===== config.mk =====
export PLATFORM = ihp-sg13g2
export DESIGN_NAME = pc_seq_unit
export DESIGN_NICKNAME = d
export VERILOG_FILES = /design/src/rtl/pc_pkg.sv /design/src/rtl/ret_stack.sv /design/src/rtl/pc_seq_unit.sv
export SDC_FILE = /design/constraint.sdc
export NUM_CORES = 1
export LEC_CHECK = 0
export BUFFER_PORTS_ARGS = -buffer_cell sg13g2_buf_2
export CAP_MARGIN = 25
export CORE_ASPECT_RATIO = 2
export CORE_MARGIN = 35
export CORE_UTILIZATION = 40
export CTS_CLUSTER_DIAMETER = 40
export CTS_CLUSTER_SIZE = 4
export DETAILED_ROUTE_END_ITERATION = 10
export GPL_TIMING_DRIVEN = 0
export RECOVER_POWER = 25
export SYNTH_ARGS = -nofsm -noshare
export SYNTH_HDL_FRONTEND = slang
export SYNTH_HIERARCHICAL = 1
export SYNTH_SLANG_ARGS = --single-unit
export TNS_END_PERCENT = 5

===== constraint.sdc =====
create_clock -name CLK -period 1.4 [get_ports CLK]
set_clock_uncertainty 0.2 [all_clocks]
set_input_delay 0.07 -clock CLK [delete_from_list [all_inputs] [get_ports CLK]]
set_output_delay 0.07 -clock CLK [all_outputs]
set_load 0.02 [all_outputs]

===== src/rtl/pc_pkg.sv =====
// rtl/pc_pkg.sv - shared types and default sizes for the program-counter unit
package pc_pkg;

   // Next-address source selected by PC_MUX_SEL when PC_LD is asserted
   typedef enum logic [1:0] {
      PC_SRC_IMMED = 2'b00,
      PC_SRC_STACK = 2'b01,
      PC_SRC_INTR  = 2'b10,
      PC_SRC_RSTV  = 2'b11
   } pc_src_t;

   localparam int PC_ADDR_W_DEF      = 10;
   localparam int PC_STACK_DEPTH_DEF = 8;

endpackage


===== src/rtl/ret_stack.sv =====
// rtl/ret_stack.sv - hardware LIFO of return addresses indexed by occupancy level
module ret_stack
   import pc_pkg::*;
#(
   parameter int ADDR_W      = PC_ADDR_W_DEF,
   parameter int STACK_DEPTH = PC_STACK_DEPTH_DEF
) (
   input  logic                               i_clk,
   input  logic                               i_rst,
   input  logic                               i_push,
   input  logic                               i_pop,
   input  logic [ADDR_W-1:0]                  i_din,
   output logic [ADDR_W-1:0]                  o_dout,
   output logic [$clog2(STACK_DEPTH+1)-1:0]   o_level,
   output logic                               o_full,
   output logic                               o_empty,
   output logic                               o_ovf,
   output logic                               o_unf
);

   localparam int LVL_W = $clog2(STACK_DEPTH + 1);
   localparam int IDX_W = $clog2(STACK_DEPTH);

   logic [ADDR_W-1:0] r_mem [STACK_DEPTH];
   logic [LVL_W-1:0]  r_level;

   logic              w_full;
   logic              w_empty;
   logic              w_do_push;
   logic              w_do_pop;
   logic [IDX_W-1:0]  w_wr_idx;
   logic [IDX_W-1:0]  w_rd_idx;

   assign w_full    = (r_level == LVL_W'(STACK_DEPTH));
   assign w_empty   = (r_level == '0);
   // A push into a full stack or a pop from an empty one is refused here;
   // the caller sees it through the ovf/unf pulses.
   assign w_do_push = i_push && !w_full;
   assign w_do_pop  = i_pop && !w_empty;

   // The write slot is entry[level]; level < depth whenever a write is allowed,
   // so the truncation to the index width is lossless.
   assign w_wr_idx  = IDX_W'(r_level);
   assign w_rd_idx  = IDX_W'(r_level - LVL_W'(1));

   // Occupancy counter; push and pop are never requested together by the top
   always_ff @(posedge i_clk) begin
      if (i_rst) begin
         r_level <= '0;
      end else if (w_do_push) begin
         r_level <= r_level + LVL_W'(1);
      end else if (w_do_pop) begin
         r_level <= r_level - LVL_W'(1);
      end
   end

   // Entry storage; contents are meaningless after reset so no clear is needed
   always_ff @(posedge i_clk) begin
      if (!i_rst && w_do_push) begin
         r_mem[w_wr_idx] <= i_din;
      end
   end

   assign o_dout  = r_mem[w_rd_idx];
   assign o_level = r_level;
   assign o_full  = w_full;
   assign o_empty = w_empty;
   assign o_ovf   = i_push && w_full;
   assign o_unf   = i_pop && w_empty;

endmodule


===== src/rtl/pc_seq_unit.sv =====
// rtl/pc_seq_unit.sv - program counter with next-address mux and return stack
module pc_seq_unit
   import pc_pkg::*;
#(
   parameter int                ADDR_W      = PC_ADDR_W_DEF,
   parameter int                STACK_DEPTH = PC_STACK_DEPTH_DEF,
   parameter logic [ADDR_W-1:0] INTR_VEC    = {ADDR_W{1'b1}},
   parameter logic [ADDR_W-1:0] RST_VEC     = {ADDR_W{1'b0}}
) (
   input  logic                               CLK,
   input  logic                               RST,
   input  logic                               PC_LD,
   input  logic                               PC_INC,
   input  logic [1:0]                         PC_MUX_SEL,
   input  logic [ADDR_W-1:0]                  FROM_IMMED,
   input  logic                               PUSH,
   output logic [ADDR_W-1:0]                  PC_COUNT,
   output logic [$clog2(STACK_DEPTH+1)-1:0]   STACK_LEVEL,
   output logic                               STACK_FULL,
   output logic                               STACK_EMPTY,
   output logic                               STACK_ERR
);

   localparam int LVL_W = $clog2(STACK_DEPTH + 1);

   logic [ADDR_W-1:0] r_pc;
   logic              r_err;

   pc_src_t           w_sel;
   logic [ADDR_W-1:0] w_pc_plus1;
   logic [ADDR_W-1:0] w_pc_next;
   logic              w_pop;
   logic              w_push;
   logic [ADDR_W-1:0] w_stack_dout;
   logic [LVL_W-1:0]  w_level;
   logic              w_full;
   logic              w_empty;
   logic              w_ovf;
   logic              w_unf;

   assign w_sel      = pc_src_t'(PC_MUX_SEL);
   assign w_pc_plus1 = r_pc + ADDR_W'(1);

   // A pop is any load from the stack source. A push rides along with a load
   // from any other source; PUSH on a pop cycle is silently ignored.
   assign w_pop  = PC_LD && (w_sel == PC_SRC_STACK);
   assign w_push = PC_LD && PUSH && (w_sel != PC_SRC_STACK);

   ret_stack #(
      .ADDR_W      (ADDR_W),
      .STACK_DEPTH (STACK_DEPTH)
   ) u_ret_stack (
      .i_clk   (CLK),
      .i_rst   (RST),
      .i_push  (w_push),
      .i_pop   (w_pop),
      .i_din   (w_pc_plus1),
      .o_dout  (w_stack_dout),
      .o_level (w_level),
      .o_full  (w_full),
      .o_empty (w_empty),
      .o_ovf   (w_ovf),
      .o_unf   (w_unf)
   );

   // Next-address selection: load beats increment, which beats hold
   always_comb begin
      w_pc_next = r_pc;
      if (PC_LD) begin
         case (w_sel)
            PC_SRC_IMMED: w_pc_next = FROM_IMMED;
            PC_SRC_STACK: w_pc_next = w_empty ? r_pc : w_stack_dout;
            PC_SRC_INTR:  w_pc_next = INTR_VEC;
            PC_SRC_RSTV:  w_pc_next = RST_VEC;
         endcase
      end else if (PC_INC) begin
         w_pc_next = w_pc_plus1;
      end
   end

   // PC register; reset overrides every other request
   always_ff @(posedge CLK) begin
      if (RST) begin
         r_pc <= RST_VEC;
      end else begin
         r_pc <= w_pc_next;
      end
   end

   // Sticky stack error: set by any refused push or pop, cleared only by reset
   always_ff @(posedge CLK) begin
      if (RST) begin
         r_err <= 1'b0;
      end else if (w_ovf || w_unf) begin
         r_err <= 1'b1;
      end
   end

   assign PC_COUNT    = r_pc;
   assign STACK_LEVEL = w_level;
   assign STACK_FULL  = w_full;
   assign STACK_EMPTY = w_empty;
   assign STACK_ERR   = r_err;

endmodule


# [Word level (Yosys, flattened, before mapping)]
# Memory sizes are Yosys's and may differ from the RTL's.
# Cells that the tools add are included.
[word_totals] reg_bits=15 latchBits=0 ram_bits=80 mem_bits_ro=0 input_bits=17 wordCells=38 memories=1
[op_classes] add_sub_neg=3 multipliers=0 div=0 order_cmp=0 eq_ne=6 shift=0 mux=8 n_bitwise=0 n_reduce_logical=17
[memory_table] memory="u_ret_stack.r_mem" depth=8 width=10 rd=1 rd_ports_with_merged_regs=0 write_ports=1 line="ret_stack.sv:24" source="logic [ADDR_W-1:0] r_mem [STACK_DEPTH];"
[ops] operator="$pmux 10 s4" count=1
[ops] operator="$mux 10" count=3
[ops] operator="$add 10x1->10 const B" count=1
[ops] operator="$logic_and 1x1->1" count=8
[ops] operator="$mux 4" count=2
[ops] operator="$add 4x1->4 const B" count=1
[ops] operator="$eq 2x2->1 const B" count=2
[ops] operator="$eq 4x4->1 const B" count=1
[ops] operator="$logic_not 4->1" count=1
[ops] operator="$reduce_bool 2->1" count=2
[ops] operator="$sub 4x1->4 const B" count=1
[ops] operator="$logic_not 1->1" count=3
[ops] operator="$ne 3x3->1 const B" count=1
[ops] operator="$eq 2x1->1 const B" count=1
[ops] operator="$logic_not 2->1" count=1
[ops] operator="$mux 1" count=2
[ops] operator="$ne 2x1->1 const B" count=1
[ops] operator="$reduce_and 2->1" count=1
[ops] operator="$logic_or 1x1->1" count=1

# [Depth between registers and ports, before layout]
# Gate-level depths: netlist of the first run.
[logic_depth] depth_word=6 depth_mapped=10

# [Cells and area by module]
# The synthesis of the first run kept the hierarchy.
[by_module_without_submodules] module="ret_stack" n_inst=1 cells_per_inst=272 area_per_inst_um2=7393.6 seq_area_each_um2=4115.1
[by_module_without_submodules] module="pc_seq_unit" n_inst=1 cells_per_inst=138 area_per_inst_um2=1745.2 seq_area_each_um2=538.9

# [Least setup slack after synthesis of the first run]
# Ideal clock, no wire load.
[synth_timing] kind="reg2reg" from="register u_ret_stack.r_level[0], in the netlist u_ret_stack/o_level[0]" to="register r_pc[9], in the netlist PC_COUNT[9]" arrival_ps=1258 required_time_ps=1078 setup_slack_ps=-180 path_stages_with_launch=11 path_buffers=2 period_less_slack_ps=1580 cell_sequence="dfrbpq_1 > buf_8 > nor2_1 > xnor2_1 > buf_4 > mux2_1 > nand2b_1 > a221oi_1 > and2_1 > nand4_1 > nand3_1"
[synth_between] elab_chain_len=5 word_cells_on_any_way=8 cone_classes="add/sub: 1; eq/ne: 1; mux: 3; reduce/logical: 2; memory: 1"
[synth_lines] item="start, declared" line="ret_stack.sv:25" source="logic [LVL_W-1:0] r_level;"
[synth_lines] item="start signal, assigned" line="ret_stack.sv:51" source="r_level <= r_level + LVL_W'(1);"
[synth_lines] item="start signal, assigned" line="ret_stack.sv:53" source="r_level <= r_level - LVL_W'(1);"
[synth_lines] item="$sub 4x1->4" line="ret_stack.sv:44" source="assign w_rd_idx = IDX_W'(r_level - LVL_W'(1));"
[synth_lines] item="$mem_v2 8x10"
[synth_lines] item="named net w_stack_dout[9]" line="pc_seq_unit.sv:34" source="logic [ADDR_W-1:0] w_stack_dout;"
[synth_lines] item="$mux 10" line="pc_seq_unit.sv:72" source="PC_SRC_STACK: w_pc_next = w_empty ? r_pc : w_stack_dout;"
[synth_lines] item="$pmux 10 s4" line="pc_seq_unit.sv:70" source="case (w_sel)"
[synth_lines] item="$mux 10" line="pc_seq_unit.sv:69" source="if (PC_LD) begin"
[synth_lines] item="end signal, assigned" line="pc_seq_unit.sv:86" source="r_pc <= w_pc_next;"
[synth_lines] item="end, declared" line="pc_seq_unit.sv:26" source="logic [ADDR_W-1:0] r_pc;"
# The timed path passes the listed nets, and every way through them passes these cells. The select of a mux whose other input is x is not followed.
# A chain may end at the register's enable or synchronous reset.

# [Final worst setup path of the first run]
# Same ends and word-level chain as after synthesis.

==> flow_summary.json, run 1 <==
{
  "vdd.ir_drop.worst_v": 0.00436,
  "ys_types": 34,
  "synth_commonest_cells": "sg13g2_dfrbpq_1 (95), sg13g2_mux2_1 (90), sg13g2_o21ai_1 (27)",
  "synth-seq-area-share_pct": 50.9,
  "cell_count_after_placement": 564,
  "tritoncts": "built",
  "clkLatencyLatePin_ns": 0.30,
  "timing.slew.headroom_pct": 84.0,
  "route.antenna.remaining_nets": 0,
  "synth.area.top_cells": "sg13g2_dfrbpq_1 (51%), sg13g2_mux2_1 (18%), sg13g2_mux4_1 (8.3%), sg13g2_o21ai_1 (2.7%), sg13g2_buf_8 (2.1%)",
  "cp_data_required_time_ns": 1.38,
  "design.die.area_um2": 50200,
  "drive_gt1_share_pct": 19.0,
  "fanout_violations": 1,
  "syn_inst": 410,
  "final.period_utilization_pct": 117,
  "final_critical_path_time_including_i_o_delays_and_setup_ns": 1.64,
  "core.rowCount": 55,
  "critical_path.max_stage_delay_ns": 0.20,
  "antenna_cells": 0,
  "grt_start_max_net_pins": 17,
  "clk_pin_slew_worst_paths_ns": 0.03,
  "arrival_ns": 1.62,
  "initial_core_utilization_pct": 41.3,
  "violations": "max-fanout violations, negative setup slack",
  "run_status": "finished with violations",
  "post-synth-top-area-cell": "sg13g2_dfrbpq_1",
  "path_common_cell": "sg13g2_buf_16",
  "clockRootBuffer": "sg13g2_buf_8",
  "grt_use_total_pct": 5.66,
  "report.final.hold_viol_count": 0,
  "die-height_um": 284,
  "setup_slack_ns": -0.243,
  "htree_num_levels": 4,
  "drt-pass1-iter-count": 4,
  "criticalPathCategory": "flip-flop to flip-flop",
  "grt_antenna_before_repair": 0,
  "slew_violations": 0,
  "vias_in_the_first_global_route": 3915,
  "finalSetupViolCount": 66,
  "gpl.final_weighted_congestion": 0.502,
  "clock_sinks": 95,
  "drt-initial-drc-count": 330,
  "worst_setup_path_end_kind": "flip-flop",
  "synth_largest_type_area_fraction_pct": 50.9,
  "floorplan.die.width_um": 177,
  "place.detailed.hpwl_um": 15700,
  "ys_ff_latch": 95,
  "boundaryPins": 34,
  "final_net_count": 629,
  "area_growth_pct": 35.1,
  "fmax_ghz": 0.609,
  "cap_viol_max_count": 0,
  "tightestPinTransition_ns": 0.401,
  "yosysMostFrequentCell": "sg13g2_dfrbpq_1",
  "worstRegToRegCells": 11,
  "holdCritPathClass": "input port to flip-flop",
  "power.switching_fraction_pct": 16.7,
  "first_pass_grt_wire_length_um": 30900,
  "placeableCoreArea_um2": 22200,
  "route.detailed.drc": 0,
  "portBuffers": 32,
  "mappedNetlistArea_um2": 9140,
  "holdPathStages": 5,
  "critical-path-slowest-cell": "sg13g2_dfrbpq_2",
  "worstPathMaxFanout": 6,
  "p_seq_share_pct": 54.0,
  "drt_wl_total_um": 21100,
  "via_count": 4008,
  "syn_area_per_cell_um2": 22.3,
  "total_global_routing_overflow": 0,
  "clockPowerShare_pct": 37.0,
  "cts_max_path_buffers": 2,
  "crit_path_cell_trace": "buf_16 -> nor2_2 -> xnor2_1 -> buf_4 -> buf_16 -> mux2_1 -> nand2b_1 -> a221oi_1 -> and2_1 -> nand4_1 -> nand3_1",
  "routedWlPerCell_um": 33.8,
  "tapcell.inserted": 0,
  "grt_setup_unrepaired": "true",
  "power.switching_mw": 1.21,
  "ys.warnings.count": 4,
  "cellInternalPower_mw": 6.04,
  "routed_via_density": 6.41,
  "synth_flop_cell": "sg13g2_dfrbpq_1",
  "tritoncts_buffers": 17,
  "power_density_nw_per_um2": 587,
  "power.static_leakage_nw": 723,
  "utilization_pct": 55.7,
  "pwr-share-comb_pct": 9.1,
  "worstSetupStartpointType": "flip-flop",
  "layout.cells.non_filler": 625
}
power by group through the flow:
stage | Clock [mW] | Combinational (mW) | Sequential (mW)
3_3_place_gp | 0 | 0.474 | 3.94
6_report | 2.68 | 0.659 | 3.91
5_1_grt | 2.81 | 0.701 | 3.92
3_5_place_dp | 0 | 0.509 | 3.94
2_1_floorplan | 0 | 0.349 | 3.94
4_1_cts | 2.71 | 0.634 | 3.91
layout by cell type (no fill, tap or decap), drive strengths merged, types with 7 or more instances in the layout:
cell and count:
nand2b 12, buf 135, dlygate4sd3 14, nor3 11
mux2 90, inv 14, a21oi 9, o21ai 27
nand2 15, mux4 20, dfrbpq 95, nor2 30
a221oi 7, a22oi 7, tiehi 95
state kept, by name (all words and copies together) (netlist names):
name                 flops
STACK_ERR                1
u_ret_stack/r_mem       80
PC_COUNT                10
u_ret_stack/o_level      4
worst paths after layout:
path / start / endpoint / slack [ns]
setup / recovery: u_ret_stack/o_level[0] / PC_COUNT[9] / -0.24
hold / removal: PC_MUX_SEL[1] / PC_COUNT[3] / 0.04
setup reg to reg: u_ret_stack/o_level[0] / PC_COUNT[9] / -0.24
hold reg to reg: u_ret_stack/r_mem[0][4] / u_ret_stack/r_mem[0][4] / 0.12
layout make-up:
class	count	area [µm²]
fillers	1109	9800
flip-flops and latches	95	4660
multi-input cells	272	4030
repair buffers	92	1550
clock buffers	31	851
tie cells	95	689
plain buffers	26	486
inverters	13	72.6
clock inverters	1	5.44
per-stage QoR:
step | hold slack, ns | power, mW | instance area (µm²) | setup TNS [ns] | worst slack [ns]
6_report | 0.0424 | 7.25 | 12400 | -6.09 | -0.243
5_1_grt | 0.00280 | 7.43 | 12400 | -12.76 | -0.342
4_1_cts | 0.00291 | 7.25 | 12200 | -7.20 | -0.247
3_5_place_dp | 0.111 | 4.45 | 10300 | -73.47 | -1.04
3_3_place_gp | 0.0909 | 4.41 | 10100 | -23.03 | -0.376
2_1_floorplan | -0.0773 | 4.29 | 9840 | -1.19 | -0.0942
cell families (layout without fill, tap and decap cells):
kind of cell    Yosys count  after routing  synth area share, %
mux                     110            110                 26.2
flops                    95             95                 50.9
simple gates            102            102                 10.2
other cells               2             95                0.159
xor+xnor                 10             10                 1.59
buf+inv                  41            163                 5.38
compound gates           50             50                 5.52
timing repair:
action	4_1_cts	5_1_grt
setup buffers	15	3
gates resized for setup	89	21
pin swaps	16	13
hold buffers	14	0
endpoints found under the hold margin	13	0
setup endpoints to repair	97	93
critical path: cells and delay by family, from the launching register on:
family,cells,cell delay (ns)
buf+inv,3,0.28
compound gates,1,0.16
simple gates,5,0.45
flops,1,0.20
mux,1,0.12
xor+xnor,1,0.11
metal layers:
layer | global-route usage [%] | routed length, µm
Metal2 | 16.2 | 12100
Metal3 | 7.03 | 7490
Metal4 | 0.356 | 1540
Metal5 | 0 | 6
Power figures use the tool's default switching activity.
==> run 2: changes to the inputs <==
SKIP_LAST_GASP = 1   (was unset)
==> run 2 against run 1 <==
Compared with the run above:
- the flow still finishes with violations (max-fanout violations, negative setup slack)
- sequential share of layout area is 1.5 points higher
- critical path depth is 1 higher
- non-clock buffer count stayed put
- maximum frequency is 0.61% lower
- count of clock-buffer cells in the layout stayed put
- total power is 0.79% lower
- flip-flop and latch count stayed put
- clock power hardly changed
- core utilization is 2.2 points lower
- combinational power is 8.0% lower
- worst setup slack worse by 0.010 ns
- register-to-register slack hardly changed
- critical path type is now input port to flip-flop
- critical endpoint is now u_ret_stack/r_mem[3][7]
==> flow_summary.json, run 2 (synthesized netlist as in run 1, its figures left out) <==
{
  "cts_max_path_buffers": 2,
  "via_count": 3928,
  "final.period_utilization_pct": 118,
  "power.static_leakage_nw": 733,
  "drive_gt1_share_pct": 16.8,
  "final.fill_count": 1161,
  "vias_in_the_first_global_route": 3920,
  "largest_register": "u_ret_stack/r_mem",
  "routed_via_density": 6.28,
  "finalSetupViolCount": 93,
  "boundaryPins": 34,
  "tritoncts_buffers": 17,
  "placeableCoreArea_um2": 22200,
  "place.detailed.hpwl_um": 15700,
  "grt_start_max_net_pins": 17,
  "drt-pass1-iter-count": 4,
  "total_global_routing_overflow": 0,
  "cap_viol_max_count": 0,
  "initial_core_utilization_pct": 41.3,
  "setup_slack_ns": -0.253,
  "area_growth_pct": 29.8,
  "cell_count_after_placement": 564,
  "cp_data_required_time_ns": 1.37,
  "slew_violations": 0,
  "tightestPinTransition_ns": 0.379,
  "arrival_ns": 1.63,
  "clk_pin_slew_worst_paths_ns": 0.03,
  "routedWlPerCell_um": 33.0,
  "grt_setup_unrepaired": "true",
  "timing.slew.headroom_pct": 84.9,
  "worstSetupStartpointType": "input port",
  "fin_worst_hold_slack_ns": 0.0266,
  "core.rowCount": 55,
  "fanout_violations": 1,
  "criticalPathCategory": "input port to flip-flop",
  "holdCritPathClass": "input port to flip-flop",
  "final_critical_path_time_including_i_o_delays_and_setup_ns": 1.65,
  "floorplan.die.width_um": 177,
  "clkLatencyLatePin_ns": 0.30,
  "layout.cells.most_common_list": "sg13g2_tiehi (95), sg13g2_dfrbpq_1 (93), sg13g2_mux2_1 (90)",
  "clockRootBuffer": "sg13g2_buf_8",
  "clock_sinks": 95,
  "fmax_ghz": 0.605,
  "violations": "max-fanout violations, negative setup slack",
  "drt_wl_total_um": 20700,
  "worstPathMaxFanout": 8,
  "power_density_nw_per_um2": 606,
  "final_net_count": 629,
  "vdd.ir_drop.worst_v": 0.00414,
  "portBuffers": 32,
  "route.detailed.drc": 0,
  "tritoncts": "built",
  "largest_register_ff_count": 80,
  "grt_use_total_pct": 5.59,
  "worst_setup_path_end_kind": "flip-flop",
  "design.die.area_um2": 50200,
  "gpl.final_weighted_congestion": 0.502,
  "die-height_um": 284,
  "layout.cells.non_filler": 625,
  "grt_antenna_before_repair": 0,
  "report.final.hold_viol_count": 0,
  "first_pass_grt_wire_length_um": 30400,
  "antenna_cells": 0,
  "layout_commonest_cell": "sg13g2_tiehi",
  "htree_num_levels": 4,
  "drt-initial-drc-count": 283,
  "route.antenna.remaining_nets": 0,
  "run_status": "finished with violations",
  "tapcell.inserted": 0,
  "ff2ff_setup_slack_ns": -0.25
}
[run 2: repair_timing]
item	CTS	global route
endpoints found under the hold margin	13	0
hold buffers	11	0
gates resized for setup	56	2
setup buffers	15	6
pin swaps	12	7
cloned	0	0
setup endpoints to repair	97	97
[run 2: layer usage]
layer,global-route usage (%),wire length [µm],vias up,part of all wire (%)
Metal1,-,-,1900,-
Metal2,15.8,12300,1901,59
Metal3,7.09,7470,127,36
Metal4,0.391,922,0,4.5
Metal5,0,0,-,0
[run 2: power breakdown]
group          total (mW)  internal (mW)  switching (mW)
logic               0.606          0.319           0.287
clock network        2.68           1.82           0.853
registers            3.91           3.85          0.0586
total                7.19           6.00            1.20
[run 2: final cells by class]
cell class                      count  area [µm²]  area share (%)
Sequential cell                    95        4660            39.3
Inverter                           13        72.6           0.612
Buffer                             26         437            3.69
Tie cell                           95         689            5.81
Timing Repair Buffer               92        1150            9.71
Multi-Input combinational cell    272        4000            33.7
Clock buffer                       31         851            7.17
Clock inverter                      1        5.44          0.0459
[run 2: path summary, 6_finish.rpt]
kind,start,to,depth (start not counted)
worst max-delay path,PC_LD,u_ret_stack/r_mem[3][7],12
worst min-delay path,FROM_IMMED[9],PC_COUNT[9],6
worst max register to register,u_ret_stack/o_level[0],PC_COUNT[9],11
worst min register to register,u_ret_stack/r_mem[0][0],u_ret_stack/r_mem[0][0],1
[run 2: critical path: stages]
cell	delay, ns
sg13g2_buf_4	0.07
sg13g2_buf_1	0.16
sg13g2_inv_2	0.11
sg13g2_nor3_2	0.15
sg13g2_buf_8	0.11
sg13g2_buf_2	0.12
sg13g2_nor2b_2	0.15
sg13g2_nand2b_1	0.16
sg13g2_nor2_2	0.09
sg13g2_buf_8	0.10
sg13g2_buf_4	0.14
sg13g2_mux2_1	0.18
[run 2: per-stage QoR]
step,setup slack [ns],area (µm²),TNS [ns],utilization [%],total power [mW]
2_1_floorplan,-0.0942,9840,-1.19,-,4.29
3_3_place_gp,-0.376,10100,-23.03,45.7,4.41
3_5_place_dp,-1.04,10300,-73.47,46.7,4.45
4_1_cts,-0.251,11900,-15.26,53.5,7.22
5_1_grt,-0.342,11900,-24.06,53.5,7.38
6_report,-0.253,11900,-17.89,53.5,7.19
==> run 3: changes to the inputs <==
RECOVER_POWER = 100   (was 25)
==> run 3 against run 2 <==
Compared with the run above:
- the run still ends with max-fanout violations, negative setup slack unresolved
- design area decreased by 0.14%
- count of clock-buffer cells in the layout unchanged
- total power about the same
- flip-flop and latch count unchanged
- via count decreased by 0.18%
- clock power about the same
- critical path depth decreased by 1
- worst setup slack improved by 0.0080 ns
- register-to-register slack about the same
- die area unchanged
- global-route usage unchanged
- sequential share of layout area increased by 0.054 points
- largest cell class unchanged
==> flow_summary.json, run 3 (synthesized netlist as in run 1, its figures left out) <==
{
  "core.rowCount": 55,
  "die-height_um": 284,
  "clockRootBuffer": "sg13g2_buf_8",
  "layout.cells.most_common_list": "sg13g2_tiehi (95), sg13g2_dfrbpq_1 (93), sg13g2_mux2_1 (90)",
  "drt-initial-drc-count": 307,
  "grt_antenna_before_repair": 0,
  "hold_wc_startpoint": "FROM_IMMED[9]",
  "worst_setup_path_end_kind": "flip-flop",
  "fmax_ghz": 0.608,
  "fin_worst_hold_slack_ns": 0.0304,
  "holdPathStages": 6,
  "total_global_routing_overflow": 0,
  "tritoncts": "built",
  "power.static_leakage_nw": 733,
  "vdd.ir_drop.worst_v": 0.00413,
  "final_net_count": 629,
  "slew_violations": 0,
  "holdCritPathClass": "input port to flip-flop",
  "routed_via_density": 6.27,
  "antenna_cells": 0,
  "final.period_utilization_pct": 118,
  "power_density_nw_per_um2": 607,
  "fanout_violations": 1,
  "finalSetupViolCount": 93,
  "cp_data_required_time_ns": 1.38,
  "tapcell.inserted": 0,
  "setup-tns-final_ns": -16.89,
  "utilization_pct": 53.5,
  "drive_gt1_share_pct": 15.4,
  "initial_core_utilization_pct": 41.3,
  "portBuffers": 32,
  "grt_use_total_pct": 5.59,
  "wl_metal2_um": 11900,
  "run_status": "finished with violations",
  "route.antenna.remaining_nets": 0,
  "first_pass_grt_wire_length_um": 30400,
  "routedWlPerCell_um": 33.0,
  "final_critical_path_time_including_i_o_delays_and_setup_ns": 1.65,
  "boundaryPins": 34,
  "route.detailed.drc": 0,
  "final.fill_count": 1168,
  "worst_setup_path_startpoint": "u_ret_stack/o_level[0]",
  "clkLatencyLatePin_ns": 0.30,
  "tightestPinTransition_ns": 0.386,
  "design.die.area_um2": 50200,
  "worstSetupStartpointType": "flip-flop",
  "setup_slack_ns": -0.245,
  "layout_commonest_cell": "sg13g2_tiehi",
  "place.detailed.hpwl_um": 15700,
  "floorplan.die.width_um": 177,
  "grt_start_max_net_pins": 17,
  "metal4WireLength_um": 1190,
  "topRoutingLayerUsed": "Metal5",
  "worstPathMaxFanout": 8,
  "via_count": 3921,
  "report.final.hold_viol_count": 0,
  "area_growth_pct": 29.6,
  "r2r-start": "u_ret_stack/o_level[0]",
  "drt_wl_total_um": 20600,
  "criticalPathCategory": "flip-flop to flip-flop",
  "timing.hold.worst_endpoint": "PC_COUNT[9]",
  "cap_viol_max_count": 0,
  "gpl.final_weighted_congestion": 0.502,
  "placeableCoreArea_um2": 22200,
  "metal3_wire_len_um": 7470,
  "clk_pin_slew_worst_paths_ns": 0.03,
  "total_power_mw": 7.19,
  "clock_sinks": 95,
  "tritoncts_buffers": 17,
  "largest_register": "u_ret_stack/r_mem",
  "ff2ff_setup_slack_ns": -0.25,
  "timing.slew.headroom_pct": 84.6,
  "arrival_ns": 1.62,
  "violations": "max-fanout violations, negative setup slack",
  "cts_max_path_buffers": 2,
  "vias_in_the_first_global_route": 3920,
  "regToRegEndpoint": "PC_COUNT[9]",
  "largest_register_ff_count": 80,
  "grt_setup_unrepaired": "true",
  "worstRegToRegCells": 11,
  "drt-pass1-iter-count": 4,
  "htree_num_levels": 4
}
-- run 3: changes by cell type in the layout (fill, tap and decap cells not counted) --
cell,change
sg13g2_buf_1,+9
sg13g2_buf_2,-9
-- run 3: area by class of cell --
cell class | instances | area, µm² | area share [%]
Buffer | 26 | 437 | 3.69
Clock buffer | 31 | 851 | 7.18
Clock inverter | 1 | 5.44 | 0.0459
Inverter | 13 | 72.6 | 0.613
Multi-Input combinational cell | 272 | 4000 | 33.7
Sequential cell | 95 | 4660 | 39.3
Tie cell | 95 | 689 | 5.82
Timing Repair Buffer | 92 | 1140 | 9.59
-- run 3: worst max-delay path by stage --
stage / to / cells after the start
3_3_place_gp: u_ret_stack/r_mem[0][9] / 5
3_5_place_dp: PC_COUNT[2] / 12
4_1_cts: PC_COUNT[9] / 11
2_1_floorplan: PC_COUNT[9] / 10
6_report: PC_COUNT[9] / 11
5_1_grt: PC_COUNT[9] / 11
-- run 3: metrics by stage --
stage / setup slack [ns] / instances / area, µm²
3_3_place_gp: -0.376 / 535 / 10100
5_1_grt: -0.342 / 625 / 11800
6_report: -0.245 / 625 / 11800
2_1_floorplan: -0.0942 / 503 / 9840
4_1_cts: -0.251 / 620 / 11900
3_5_place_dp: -1.04 / 564 / 10300
-- run 3: metal layers --
layer | vias up | GRT usage [%]
Metal2 | 1871 | 15.8
Metal3 | 138 | 7.09
Metal4 | 6 | 0.391
Metal5 | - | 0
Metal1 | 1906 | -
-- run 3: power by group --
group	switching, mW	internal [mW]	total (mW)
sequential	0.0585	3.85	3.91
clock	0.853	1.82	2.68
combinational	0.283	0.317	0.600
total	1.19	5.99	7.19
-- run 3: critical path, cell delays in order (launching register included) --
cell and delay [ns]:
sg13g2_dfrbpq_2 0.20, sg13g2_buf_16 0.08, sg13g2_nor2_2 0.06, sg13g2_xnor2_1 0.11, sg13g2_buf_4 0.13, sg13g2_buf_16 0.07, sg13g2_mux2_1 0.11, sg13g2_nand2b_1 0.07
sg13g2_a221oi_1 0.16, sg13g2_and2_1 0.14, sg13g2_nand4_1 0.11, sg13g2_nand3_1 0.07
-- run 3: timing repair --
| action | CTS | global route |
|---|---|---|
| setup endpoints to repair | 97 | 97 |
| pin swaps | 12 | 7 |
| hold buffers | 11 | 0 |
| gates cloned | 0 | 0 |
| resized for setup | 56 | 2 |
| setup buffers | 15 | 6 |
| hold endpoints to repair | 13 | 0 |
